[src/rtl/wall_pkg.sv]
// Shared types and constants for the scrolling-wall sequencer.
// Optional feature macro SCORE_EN is consumed by wall_seq_ctrl.
package wall_pkg;

  localparam int WALL_W   = 4;
  localparam int SCREEN_W = 160;
  localparam int SCREEN_H = 120;
  localparam int HOLE_H   = 50;

  localparam int COL_W = $clog2(WALL_W);
  localparam int ROW_W = $clog2(SCREEN_H);

  localparam logic [7:0] WALL_START  = 8'd160;
  localparam logic [6:0] HOLE_Y_RST  = 7'd35;
  localparam logic [6:0] HOLE_Y_MAX  = 7'(SCREEN_H - HOLE_H);
  localparam logic [2:0] WALL_COLOUR = 3'b010;
  localparam logic [2:0] BG_COLOUR   = 3'b000;

  typedef enum logic [2:0] {
    S_IDLE      = 3'd0,
    S_RESET_POS = 3'd1,
    S_LATCH     = 3'd2,
    S_ERASE     = 3'd3,
    S_UPDATE    = 3'd4,
    S_DRAW      = 3'd5,
    S_WAIT_TICK = 3'd6
  } wall_state_e;

  typedef enum logic [1:0] {
    CMD_HOLD      = 2'd0,
    CMD_UPDATE    = 2'd1,
    CMD_RESET_POS = 2'd2
  } wall_cmd_e;

  // Keeps the whole hole inside the visible rows.
  function automatic logic [6:0] clamp_hole(input logic [6:0] y);
    return (y > HOLE_Y_MAX) ? HOLE_Y_MAX : y;
  endfunction

endpackage

[src/rtl/wall_scan_counter.sv]
// Column-inner / row-outer pixel counter covering one WALL_W x SCREEN_H wall slice.
module wall_scan_counter
  import wall_pkg::*;
(
  input  logic             clk_i,
  input  logic             rst_i,
  input  logic             clear_i,
  input  logic             adv_i,
  output logic [COL_W-1:0] col_o,
  output logic [ROW_W-1:0] row_o,
  output logic             done_o
);

  localparam logic [COL_W-1:0] COL_LAST = COL_W'(WALL_W - 1);
  localparam logic [ROW_W-1:0] ROW_LAST = ROW_W'(SCREEN_H - 1);

  logic [COL_W-1:0] col_q, col_d;
  logic [ROW_W-1:0] row_q, row_d;

  assign done_o = (col_q == COL_LAST) && (row_q == ROW_LAST);
  assign col_o  = col_q;
  assign row_o  = row_q;

  always_comb begin
    col_d = col_q;
    row_d = row_q;
    if (clear_i) begin
      col_d = '0;
      row_d = '0;
    end else if (adv_i) begin
      if (col_q == COL_LAST) begin
        col_d = '0;
        row_d = done_o ? '0 : row_q + 1'b1;
      end else begin
        col_d = col_q + 1'b1;
      end
    end
  end

  always_ff @(posedge clk_i or posedge rst_i) begin
    if (rst_i) begin
      col_q <= '0;
      row_q <= '0;
    end else begin
      col_q <= col_d;
      row_q <= row_d;
    end
  end

endmodule

[src/rtl/wall_seq_ctrl.sv]
// Per-frame erase / advance / redraw sequencer for the scrolling wall.
// Define SCORE_EN to add the wrap-counting score output.
module wall_seq_ctrl
  import wall_pkg::*;
(
  input  logic        clk,
  input  logic        reset,
  input  logic        start,
  input  logic        game_over,
  input  logic        frame_tick,
  input  logic [7:0]  wall_x_in,
  input  logic [6:0]  hole_y_in,
  output logic [1:0]  wall_cmd,
  output logic        vga_req,
  input  logic        vga_gnt,
  output logic [7:0]  plot_x,
  output logic [6:0]  plot_y,
  output logic [2:0]  colour,
  output logic        busy,
  output logic        frame_overrun,
  output logic [6:0]  hole_y,
`ifdef SCORE_EN
  output logic [7:0]  score,
`endif
  output wall_state_e state_dbg
);

  wall_state_e state_q, state_d;
  wall_cmd_e   cmd;
  logic [6:0]  hole_y_q, hole_y_d;
  logic        overrun_q, overrun_d;

  logic             scanning;
  logic             on_screen;
  logic             in_hole;
  logic             scan_adv;
  logic             scan_done;
  logic             pass_done;
  logic [COL_W-1:0] scan_col;
  logic [ROW_W-1:0] scan_row;
  logic [8:0]       px_sum;
  logic [7:0]       row_ext;
  logic [7:0]       hole_lo;
  logic [7:0]       hole_hi;

  wall_scan_counter u_scan (
    .clk_i   (clk),
    .rst_i   (reset),
    .clear_i (!scanning),
    .adv_i   (scan_adv),
    .col_o   (scan_col),
    .row_o   (scan_row),
    .done_o  (scan_done)
  );

  // Columns are summed in 9 bits so a wall near the right edge is clipped, not wrapped.
  assign scanning  = (state_q == S_ERASE) || (state_q == S_DRAW);
  assign px_sum    = {1'b0, wall_x_in} + 9'(scan_col);
  assign on_screen = (px_sum < 9'(SCREEN_W));
  assign scan_adv  = scanning && (!on_screen || vga_gnt);
  assign pass_done = scan_adv && scan_done;

  assign row_ext = 8'(scan_row);
  assign hole_lo = {1'b0, hole_y_q};
  assign hole_hi = hole_lo + 8'(HOLE_H);
  assign in_hole = (row_ext >= hole_lo) && (row_ext < hole_hi);

  always_comb begin
    state_d = state_q;
    cmd     = CMD_HOLD;
    unique case (state_q)
      S_IDLE:      if (start) state_d = S_RESET_POS;
      S_RESET_POS: begin
        cmd     = CMD_RESET_POS;
        state_d = S_LATCH;
      end
      S_LATCH:     state_d = S_DRAW;
      S_ERASE:     if (pass_done) state_d = S_UPDATE;
      S_UPDATE:    begin
        cmd     = CMD_UPDATE;
        state_d = S_LATCH;
      end
      S_DRAW:      if (pass_done) state_d = S_WAIT_TICK;
      S_WAIT_TICK: begin
        if (game_over)       state_d = S_IDLE;
        else if (frame_tick) state_d = S_ERASE;
      end
      default:     state_d = S_IDLE;
    endcase
  end

  // Plot outputs are functions of the held counter, so they stay put until the grant.
  always_comb begin
    vga_req = scanning && on_screen;
    plot_x  = scanning ? px_sum[7:0] : 8'd0;
    plot_y  = scanning ? scan_row : 7'd0;
    colour  = BG_COLOUR;
    if (state_q == S_DRAW && !in_hole) colour = WALL_COLOUR;
  end

  always_comb begin
    hole_y_d  = hole_y_q;
    overrun_d = overrun_q;
    if (state_q == S_LATCH && wall_x_in == WALL_START) hole_y_d = clamp_hole(hole_y_in);
    if (frame_tick && state_q != S_WAIT_TICK) overrun_d = 1'b1;
  end

  always_ff @(posedge clk or posedge reset) begin
    if (reset) begin
      state_q   <= S_IDLE;
      hole_y_q  <= HOLE_Y_RST;
      overrun_q <= 1'b0;
    end else begin
      state_q   <= state_d;
      hole_y_q  <= hole_y_d;
      overrun_q <= overrun_d;
    end
  end

`ifdef SCORE_EN
  logic [7:0] score_q, score_d;
  logic       from_upd_q;

  // Only a wrap reached through UPDATE scores; the start-of-game latch does not.
  always_comb begin
    score_d = score_q;
    if (state_q == S_RESET_POS) begin
      score_d = 8'd0;
    end else if (state_q == S_LATCH && from_upd_q && wall_x_in == WALL_START &&
                 score_q != 8'hFF) begin
      score_d = score_q + 8'd1;
    end
  end

  always_ff @(posedge clk or posedge reset) begin
    if (reset) begin
      score_q    <= 8'd0;
      from_upd_q <= 1'b0;
    end else begin
      score_q    <= score_d;
      from_upd_q <= (state_q == S_UPDATE);
    end
  end

  assign score = score_q;
`endif

  assign wall_cmd      = cmd;
  assign busy          = (state_q != S_IDLE) && (state_q != S_WAIT_TICK);
  assign frame_overrun = overrun_q;
  assign hole_y        = hole_y_q;
  assign state_dbg     = state_q;

endmodule

[config.mk]
export PLATFORM = ihp-sg13g2
export DESIGN_NAME = wall_seq_ctrl
export DESIGN_NICKNAME = d
export VERILOG_FILES = /design/src/rtl/wall_pkg.sv /design/src/rtl/wall_scan_counter.sv /design/src/rtl/wall_seq_ctrl.sv
export SDC_FILE = /design/constraint.sdc
export NUM_CORES = 1
export LEC_CHECK = 0
export BUFFER_PORTS_ARGS = -buffer_cell sg13g2_buf_2
export CAP_MARGIN = 30
export CORE_MARGIN = 24
export CORE_UTILIZATION = 53
export DETAILED_ROUTE_END_ITERATION = 7
export GPL_TIMING_DRIVEN = 0
export PLACE_DENSITY = 0.9
export SLEW_MARGIN = 20
export SYNTH_ARGS = -nofsm -noshare
export SYNTH_HDL_FRONTEND = slang
export SYNTH_HIERARCHICAL = 1
export SYNTH_SLANG_ARGS = --single-unit
[constraint.sdc]
create_clock -name clk -period 2.3 [get_ports clk]
set_clock_uncertainty 0.2 [all_clocks]
set_input_delay 0.115 -clock clk [delete_from_list [all_inputs] [get_ports clk]]
set_output_delay 0.115 -clock clk [all_outputs]
set_load 0.005 [all_outputs]
[Yosys cells after proc, flatten, opt, wreduce, memory -nomap -nowiden]
Index checks and enable logic that the tools add are counted.
Widths: inputs -> output; s select.
Storage, ports and cells
  output and inout port bits: 33
  input port bits: 21
  word-level logic and storage cells: 65
  register bits after elaboration: 20
Cells by class
  $lt $le $gt $ge: 4
  add/subtract/negate cells: 4
  muxes and demuxes: 18
  equality and inequality tests: 16
  reductions and logical operators: 18
Operators with widths (count)
  $mux 7: 6
  $pmux 3 s6: 1
  $mux 3: 5
  $add 8x2->9: 1
  $eq 3x3->1 const B: 3
  $logic_and 1x1->1: 9
  $lt 9x8->1 const B: 1
  $add 7x6->8 const B: 1
  $eq 8x8->1 const B: 1
  $lt 7x8->1: 1
  $mux 2: 4
  $mux 8: 1
  $add 7x1->7 const B: 1
  $eq 7x7->1 const B: 1
  $ge 7x7->1: 1
  $gt 7x7->1 const B: 1
  $eq 3x2->1 const B: 2
  $ne 2x2->1 const B: 3
  $ne 3x3->1 const B: 2
  $ne 2x1->1 const B: 2
  $pmux 2 s2: 1
  $reduce_and 4->1: 1
  $eq 3x1->1 const B: 1
  $logic_not 3->1: 1
  7 further kinds: 9

[Depth between registers and ports, before layout]
Gate-level depths: netlist of the first run.
  word-level depth: 8
  depth in mapped cells: 10
  gate-level depth less buffers: 10

[Modules after synthesis]
The synthesis of the first run kept the hierarchy.
Modules (own cells, without submodules)
  wall_seq_ctrl: area each 2086.5 sq um, cells an instance 170, times used 1
  wall_scan_counter: area each 805.6 sq um, cells an instance 45, times used 1

[Worst setup path before layout of the first run]
Ideal clock, no wire load.
  path type: register to register
  start point: register u_scan.col_q[0], in the netlist u_scan/col_o[0]
  end point: register u_scan.row_q[5], in the netlist u_scan/row_o[5]
  stages on the path, launching flop included: 11
  data arrival time: 1.388 ns
  data required time: 1.976 ns
  setup slack: 0.588 ns
  cells stage by stage: dfrbpq_1 > a21o_1 > a21oi_1 > nor2_1 > or3_1 > a21oi_1 > nor2_1 > and3_2 > o21ai_1 > or3_1 > a21oi_1
Between the ends
  cells in the longest elaborated chain, start to end: 7
Ends and longest elaborated chain
  start: declaration: line wall_scan_counter.sv:17  | logic [COL_W-1:0] col_q, col_d;
  start signal: assignment: line wall_scan_counter.sv:45  | col_q <= col_d;
  $add 8x2->9: line wall_seq_ctrl.sv:58  | assign px_sum = {1'b0, wall_x_in} + 9'(scan_col);
  $lt 9x8->1: line wall_seq_ctrl.sv:59  | assign on_screen = (px_sum < 9'(SCREEN_W));
  $logic_not 1->1: line wall_seq_ctrl.sv:60  | assign scan_adv = scanning && (!on_screen || vga_gnt);
  $logic_or 1x1->1: line wall_seq_ctrl.sv:60
  $logic_and 1x1->1: line wall_seq_ctrl.sv:60
  net scan_adv: line wall_seq_ctrl.sv:36  | logic scan_adv;
  $ne 2x1->1 (no line)
  $reduce_and 2->1 (no line)
  end signal: assignment: line wall_scan_counter.sv:46  | row_q <= row_d;
  end: declaration: line wall_scan_counter.sv:18  | logic [ROW_W-1:0] row_q, row_d;
The timed path passes the listed nets, and every way through them passes these cells. The select of a mux whose other input is x is not followed.
A chain may end at the register's enable or synchronous reset.

[Final worst setup path of the first run]
  start point: register state_q[1], in the netlist state_dbg[1]
  end point: register u_scan.row_q[5], in the netlist u_scan/row_o[5]
Between the ends
  cells in the longest elaborated chain, start to end: 5
Ends and longest elaborated chain
  start: declaration: line wall_seq_ctrl.sv:28  | wall_state_e state_q, state_d;
  start signal: assignment: line wall_seq_ctrl.sv:114  | state_q <= state_d;
  $eq 3x2->1 or $eq 3x3->1 (tied branches): line wall_seq_ctrl.sv:57  | assign scanning = (state_q == S_ERASE) || (state_q == S_DRAW);
  $logic_or 1x1->1 (*): line wall_seq_ctrl.sv:57
  $logic_and 1x1->1: line wall_seq_ctrl.sv:60
  $ne 2x1->1 (no line)
  $reduce_and 2->1 (no line)
Every way passes the cells marked *; elsewhere a longest branch is shown, timed or not.

==> impl_metrics.ini, run 1 <==
[cells_and_area]
layout-drive-gt1-share = 0.215
fillers = 223
diodes = 0
area_delta_synth_final_pct = 29.4
fin_nets = 320
utilization = 0.749

[timing]
tightest_slew_ps = 260
rsz0062_at_grt = false
fin_crit_sh = 0.921
min_period_ps = 2120
final.setup.tns_ps = 0
drv_slew = 0
final-hold-violation-count = 0
holdWs_ps = 1.92
drv_fanout = 0
max_freq_mhz = 472
relSlewSlack = 0.896
setup_viol = 0

[drt]
wl_per_cell_um = 26.3
drc_errors = 0
finalWirelength_um = 7810
antenna_left = 0
num_vias = 1842
firstDrtPassIters = 4
viasPerCell = 6.20
drt_iter0_drc = 250

[clocking]
clkTransAtPathRegs_ps = 40
clock_latency_ps = 190
clockRootBuffer = buf_4
numCtsBuffers = 5
cts_buffer_depth = 2
cts_tree = built
cts-resized-gates = 0
h-tree-depth = 2
clock_sinks = 20

[critical_path]
crit_buf_inv = 6
crit_slowest_cell = o21ai_1
startpoint = state_dbg[1]$_DFFE_PP0P_
crit_top_cell = buf_1
critical_path_arrival_ps = 1990
cp-end-kind = flop
cp_max_fo = 8
critPathTopFamily = buffers and inverters
slowest_delay_ps = 270
path_cells = buf_16 > buf_1 > xor2_1 > and2_1 > inv_1 > buf_2 > buf_1 > buf_1 > o21ai_1 > or3_1 > a21oi_1
startpoint_type = flop
required_ps = 2170
crit_type = reg2reg
r2r-start = state_dbg[1]$_DFFE_PP0P_

[synth]
synth_area_leaders = dfrbpq_1 (34%), o21ai_1 (7.2%), nor2_1 (6.3%)
synth_ff_type = dfrbpq_1
synth_top_area_share = 0.339
synth-seq-area-share = 0.339
ys_seq_elements = 20
synth_comb_area_leader = simple AND/OR/NAND/NOR gates
synth_mux_area_frac = 0.0188
yosys.area_share.simple = 0.312
synthTopCellsByCount = nor2_1 (25), o21ai_1 (23), dfrbpq_1 (20)
yosysWarningCount = 4
syn_area_um2 = 2890
syn_inst = 215
synth-compound-area-share = 0.161
synth_xor_xnor_area_share = 0.0853
synth_top_area_cell = dfrbpq_1
synth.distinct_cells = 33
avgSynthCellArea_um2 = 13.5
synth.most_common_cell = nor2_1

[job]
drv_cap = 0

[global_routing]
grt_max_degree = 9
grt_pass1_vias = 1766
grt_pass1_wl_um = 12000
grt_usage = 0.0753
grt-ovfl-total = 0
antenna_found_initial = 0

[die]
core_area_um2 = 5000
die_w_um = 122
tap_cells = 0
pin_count = 54
std_cell_rows = 18
dieArea_um2 = 14900
initial_core_util = 0.579
die_h_um = 122

[placement]
routabilityCongestion = 0.464
io_buffers = 51
dp_hpwl_um = 5610

[power_and_ir_drop]
irDropWorstVdd_mv = 2.35
p_leak_nw = 105
power_density_nw_per_um2 = 317

[run_status]
status = complete, no violations

[hold_path]
hp-start = start
hold_path.class = in2reg
==> layout make-up <==
cell class,count,area (um^2),share of cell area
inverters,18,98.0,0.0262
clock buffers,5,72.6,0.0194
repair buffers,76,771,0.206
tie cells,2,14.5,0.00388
flip-flops and latches,20,980,0.262
plain buffers,7,138,0.0368
multi-input cells,169,1670,0.446
==> worst min-delay path: stages <==
cell	delay (ps)
buf_2	60
a22oi_1	70
or2_1	80
o21ai_1	40
==> worst paths after layout <==
| kind | cells past startpoint | to | slack [ps] |
|---|---|---|---|
| worst min register to register | 1 | frame_overrun$_DFFE_PP0P_ | 120 |
| min in group asynchronous | 3 | u_scan/row_o[6]$_DFFE_PP0P_ | 320 |
| worst min-delay path | 4 | state_dbg[0]$_DFFE_PP0P_ | 2 |
| worst max-delay path | 11 | u_scan/row_o[5]$_DFFE_PP0P_ | 180 |
| worst max register to register | 11 | u_scan/row_o[5]$_DFFE_PP0P_ | 180 |
| max in group asynchronous | 4 | hole_y[4]$_DFFE_PP0P_ | 1200 |
==> power breakdown <==
part / switching (mW) / internal [mW]
clock network: 0.0821 / 0.0800
logic: 0.244 / 0.230
registers: 0.0337 / 0.518
==> metal layers <==
layer,wire (um),global-route usage,up-vias,share of wire
Metal3,2800,0.0942,110,0.36
Metal1,-,-,900,-
Metal2,4230,0.214,832,0.54
Metal5,0,0,-,0
Metal4,780,0.00841,0,0.10
==> flip-flops by register name, indices dropped and copies added (netlist names) <==
register,count
hole_y,7
u_scan/row_o,7
state_dbg,3
u_scan/col_o,2
frame_overrun,1
==> repair_timing <==
item / in CTS / in global routing
setup buffers: 0 / 0
setup endpoints to repair: 0 / 0
hold buffers: 14 / 0
hold endpoints to repair: 10 / 0
==> per-stage QoR <==
step	setup WS, ps	power (mW)	instance area, um^2	instances
after floorplan	588	0.815	2900	216
after global placement	409	0.978	3360	267
after detailed placement	222	1.01	3440	278
after CTS	203	1.18	3740	297
after global routing	32.2	1.26	3740	297
final	182	1.19	3740	297
==> cells by family (layout without fill, tap and decap cells) <==
group,count (synthesis),count (layout)
buf+inv,25,106
simple gates,101,101
flops,20,20
mux,3,3
compound gates,48,48
xor+xnor,17,17
other cells,1,2
==> cell usage in the layout (no fill, tap or decap), drive strengths merged, types with 9 or more instances in the layout <==
master        n
nand2        18
dlygate4sd3  14
xnor2        10
nor2b         9
buf          74
o21ai        23
nor2         25
inv          18
dfrbpq       20
and2          9
a21oi        18
Note: power is estimated with default switching activity, not from simulation.
==> run 2, diff against run 1 <==
--- a/config.mk
+++ b/config.mk
@@ -10,8 +10,10 @@
 export CORE_MARGIN = 24
 export CORE_UTILIZATION = 53
 export DETAILED_ROUTE_END_ITERATION = 7
+export GPL_ROUTABILITY_DRIVEN = 0
 export GPL_TIMING_DRIVEN = 0
 export PLACE_DENSITY = 0.9
+export RECOVER_POWER = 100
 export SLEW_MARGIN = 20
 export SYNTH_ARGS = -nofsm -noshare
 export SYNTH_HDL_FRONTEND = slang
==> constraint.sdc (replaced) <==
create_clock -name clk -period 2.3 [get_ports clk]
set_clock_uncertainty 0.2 [all_clocks]
set_input_delay 0.115 -clock clk [delete_from_list [all_inputs] [get_ports clk]]
set_output_delay 0.115 -clock clk [all_outputs]
set_load 0.01 [all_outputs]
==> impl_metrics.ini, run 2 (same netlist as run 1, synthesis figures left out) <==
[run_status]
status = complete, no violations

[cells_and_area]
multi_input_area_um2 = 1670
fin_nets = 320
utilization = 0.736
final_common_cell = buf_1
finalInstanceArea_um2 = 3680
fillers = 243
stdcell_count = 297
layout-drive-gt1-share = 0.104
diodes = 0
area_delta_synth_final_pct = 27.2
final_cell_mix = buf_1 (44), nor2_1 (25), o21ai_1 (23), buf_2 (23), dfrbpq_1 (20)
seqCellArea_um2 = 980

[die]
pin_count = 54
core_area_um2 = 5000
tap_cells = 0
initial_core_util = 0.579
die_w_um = 122
dieArea_um2 = 14900
die_h_um = 122
std_cell_rows = 18

[timing]
fin_crit_sh = 0.924
final.setup.tns_ps = 0
rsz0062_at_grt = false
setup_viol = 0
final-hold-violation-count = 0
min_period_ps = 2130
tightest_slew_ps = 248
drv_slew = 0
drv_fanout = 0
max_freq_mhz = 471
relSlewSlack = 0.901

[drt]
drt_iter0_drc = 216
finalWirelength_um = 7800
wl_per_cell_um = 26.3
viasPerCell = 6.32
firstDrtPassIters = 4
antenna_left = 0
drc_errors = 0
num_vias = 1877

[clocking]
clock_sinks = 20
clockRootBuffer = buf_4
cts_tree = built
h-tree-depth = 2
numCtsBuffers = 5
clkTransAtPathRegs_ps = 40
cts_buffer_depth = 2
cts-resized-gates = 0
clock_latency_ps = 190
post-cts-setup-buffers = 0

[global_routing]
grt_usage = 0.0753
grt_pass1_vias = 1766
grt_max_degree = 9
antenna_found_initial = 0
grt-ovfl-total = 0
grt_pass1_wl_um = 12000

[power_and_ir_drop]
seq_power_share = 0.465
pwr-share-comb = 0.399
clock_power_share = 0.136
irDropWorstVdd_mv = 3.46
p_leak_nw = 103
p_int_mw = 0.804
power_density_nw_per_um2 = 322
power.switching_mw = 0.379
p_sw_frac = 0.320

[critical_path]
startpoint_type = flop
cp-end-kind = flop
r2r_setup_slack_ps = 170
r2r-start = state_dbg[1]$_DFFE_PP0P_
crit_type = reg2reg
critical_path_arrival_ps = 2000
required_ps = 2170
cp_max_fo = 8
reg2reg_depth = 11
worstReg2RegEnd = u_scan/row_o[5]$_DFFE_PP0P_
startpoint = state_dbg[1]$_DFFE_PP0P_

[placement]
dp.cells = 278
io_buffers = 51
place_area_um2 = 3440
dp_hpwl_um = 5610

[hold_path]
min_to = state_dbg[0]$_DFFE_PP0P_
holdPathStages = 4
hp-start = start
hold_path.class = in2reg

[job]
drv_cap = 0
## run 2: critical path, cell delays in order (launching register included)
cell      delay (ps)
dfrbpq_1         230
buf_16            90
buf_1            160
xor2_1           170
and2_1           150
inv_1            110
buf_2            100
buf_1            140
buf_1            190
o21ai_1          260
or3_1            140
a21oi_1           60
## run 2: cell type report
cell class,count,share of cell area
clock buffer,5,0.0197
timing repair buffer,76,0.195
sequential,20,0.266
inverter,18,0.0266
multi-input combinational,169,0.453
buffer,7,0.0355
tie,2,0.00395
## run 2: how the worst max path moves through the flow
stage / endpoint / slack (ps) / cells past startpoint
floorplan: u_scan/row_o[5]$_DFFE_PP0P_ / 590 / 10
global placement: u_scan/row_o[5]$_DFFE_PP0P_ / 410 / 10
detailed placement: u_scan/row_o[5]$_DFFE_PP0P_ / 220 / 11
CTS: u_scan/row_o[5]$_DFFE_PP0P_ / 200 / 11
global route: u_scan/row_o[4]$_DFFE_PP0P_ / 40 / 11
finish: u_scan/row_o[5]$_DFFE_PP0P_ / 170 / 11
## run 2: power groups by stage
| stage | Combinational [mW] | Clock (mW) | Sequential (mW) |
|---|---|---|---|
| 2_1_floorplan | 0.280 | 0 | 0.557 |
| 3_3_place_gp | 0.444 | 0 | 0.556 |
| 3_5_place_dp | 0.478 | 0 | 0.557 |
| 4_1_cts | 0.494 | 0.159 | 0.552 |
| 5_1_grt | 0.522 | 0.176 | 0.555 |
| 6_report | 0.472 | 0.161 | 0.551 |
## run 2: per-stage QoR
stage          setup WS [ps]  total power [mW]  hold WS (ps)
4_1_cts                  203              1.21          5.45
5_1_grt                 36.6              1.25          6.99
3_5_place_dp             222              1.03           103
6_report                 175              1.18          3.29
3_3_place_gp             409              1.00          97.4
2_1_floorplan            588             0.837          23.9
## run 2: what timing repair did
| item | CTS | global route |
|---|---|---|
| hold buffers | 14 | 0 |
| endpoints found under the hold margin | 10 | 0 |
| setup endpoints to repair | 0 | 0 |
## run 2: layer usage
metal	wire, um	up-vias	GRT usage
Metal1	-	904	-
Metal2	4220	848	0.214
Metal3	2790	125	0.0942
Metal4	793	0	0.00841
Metal5	0	-	0
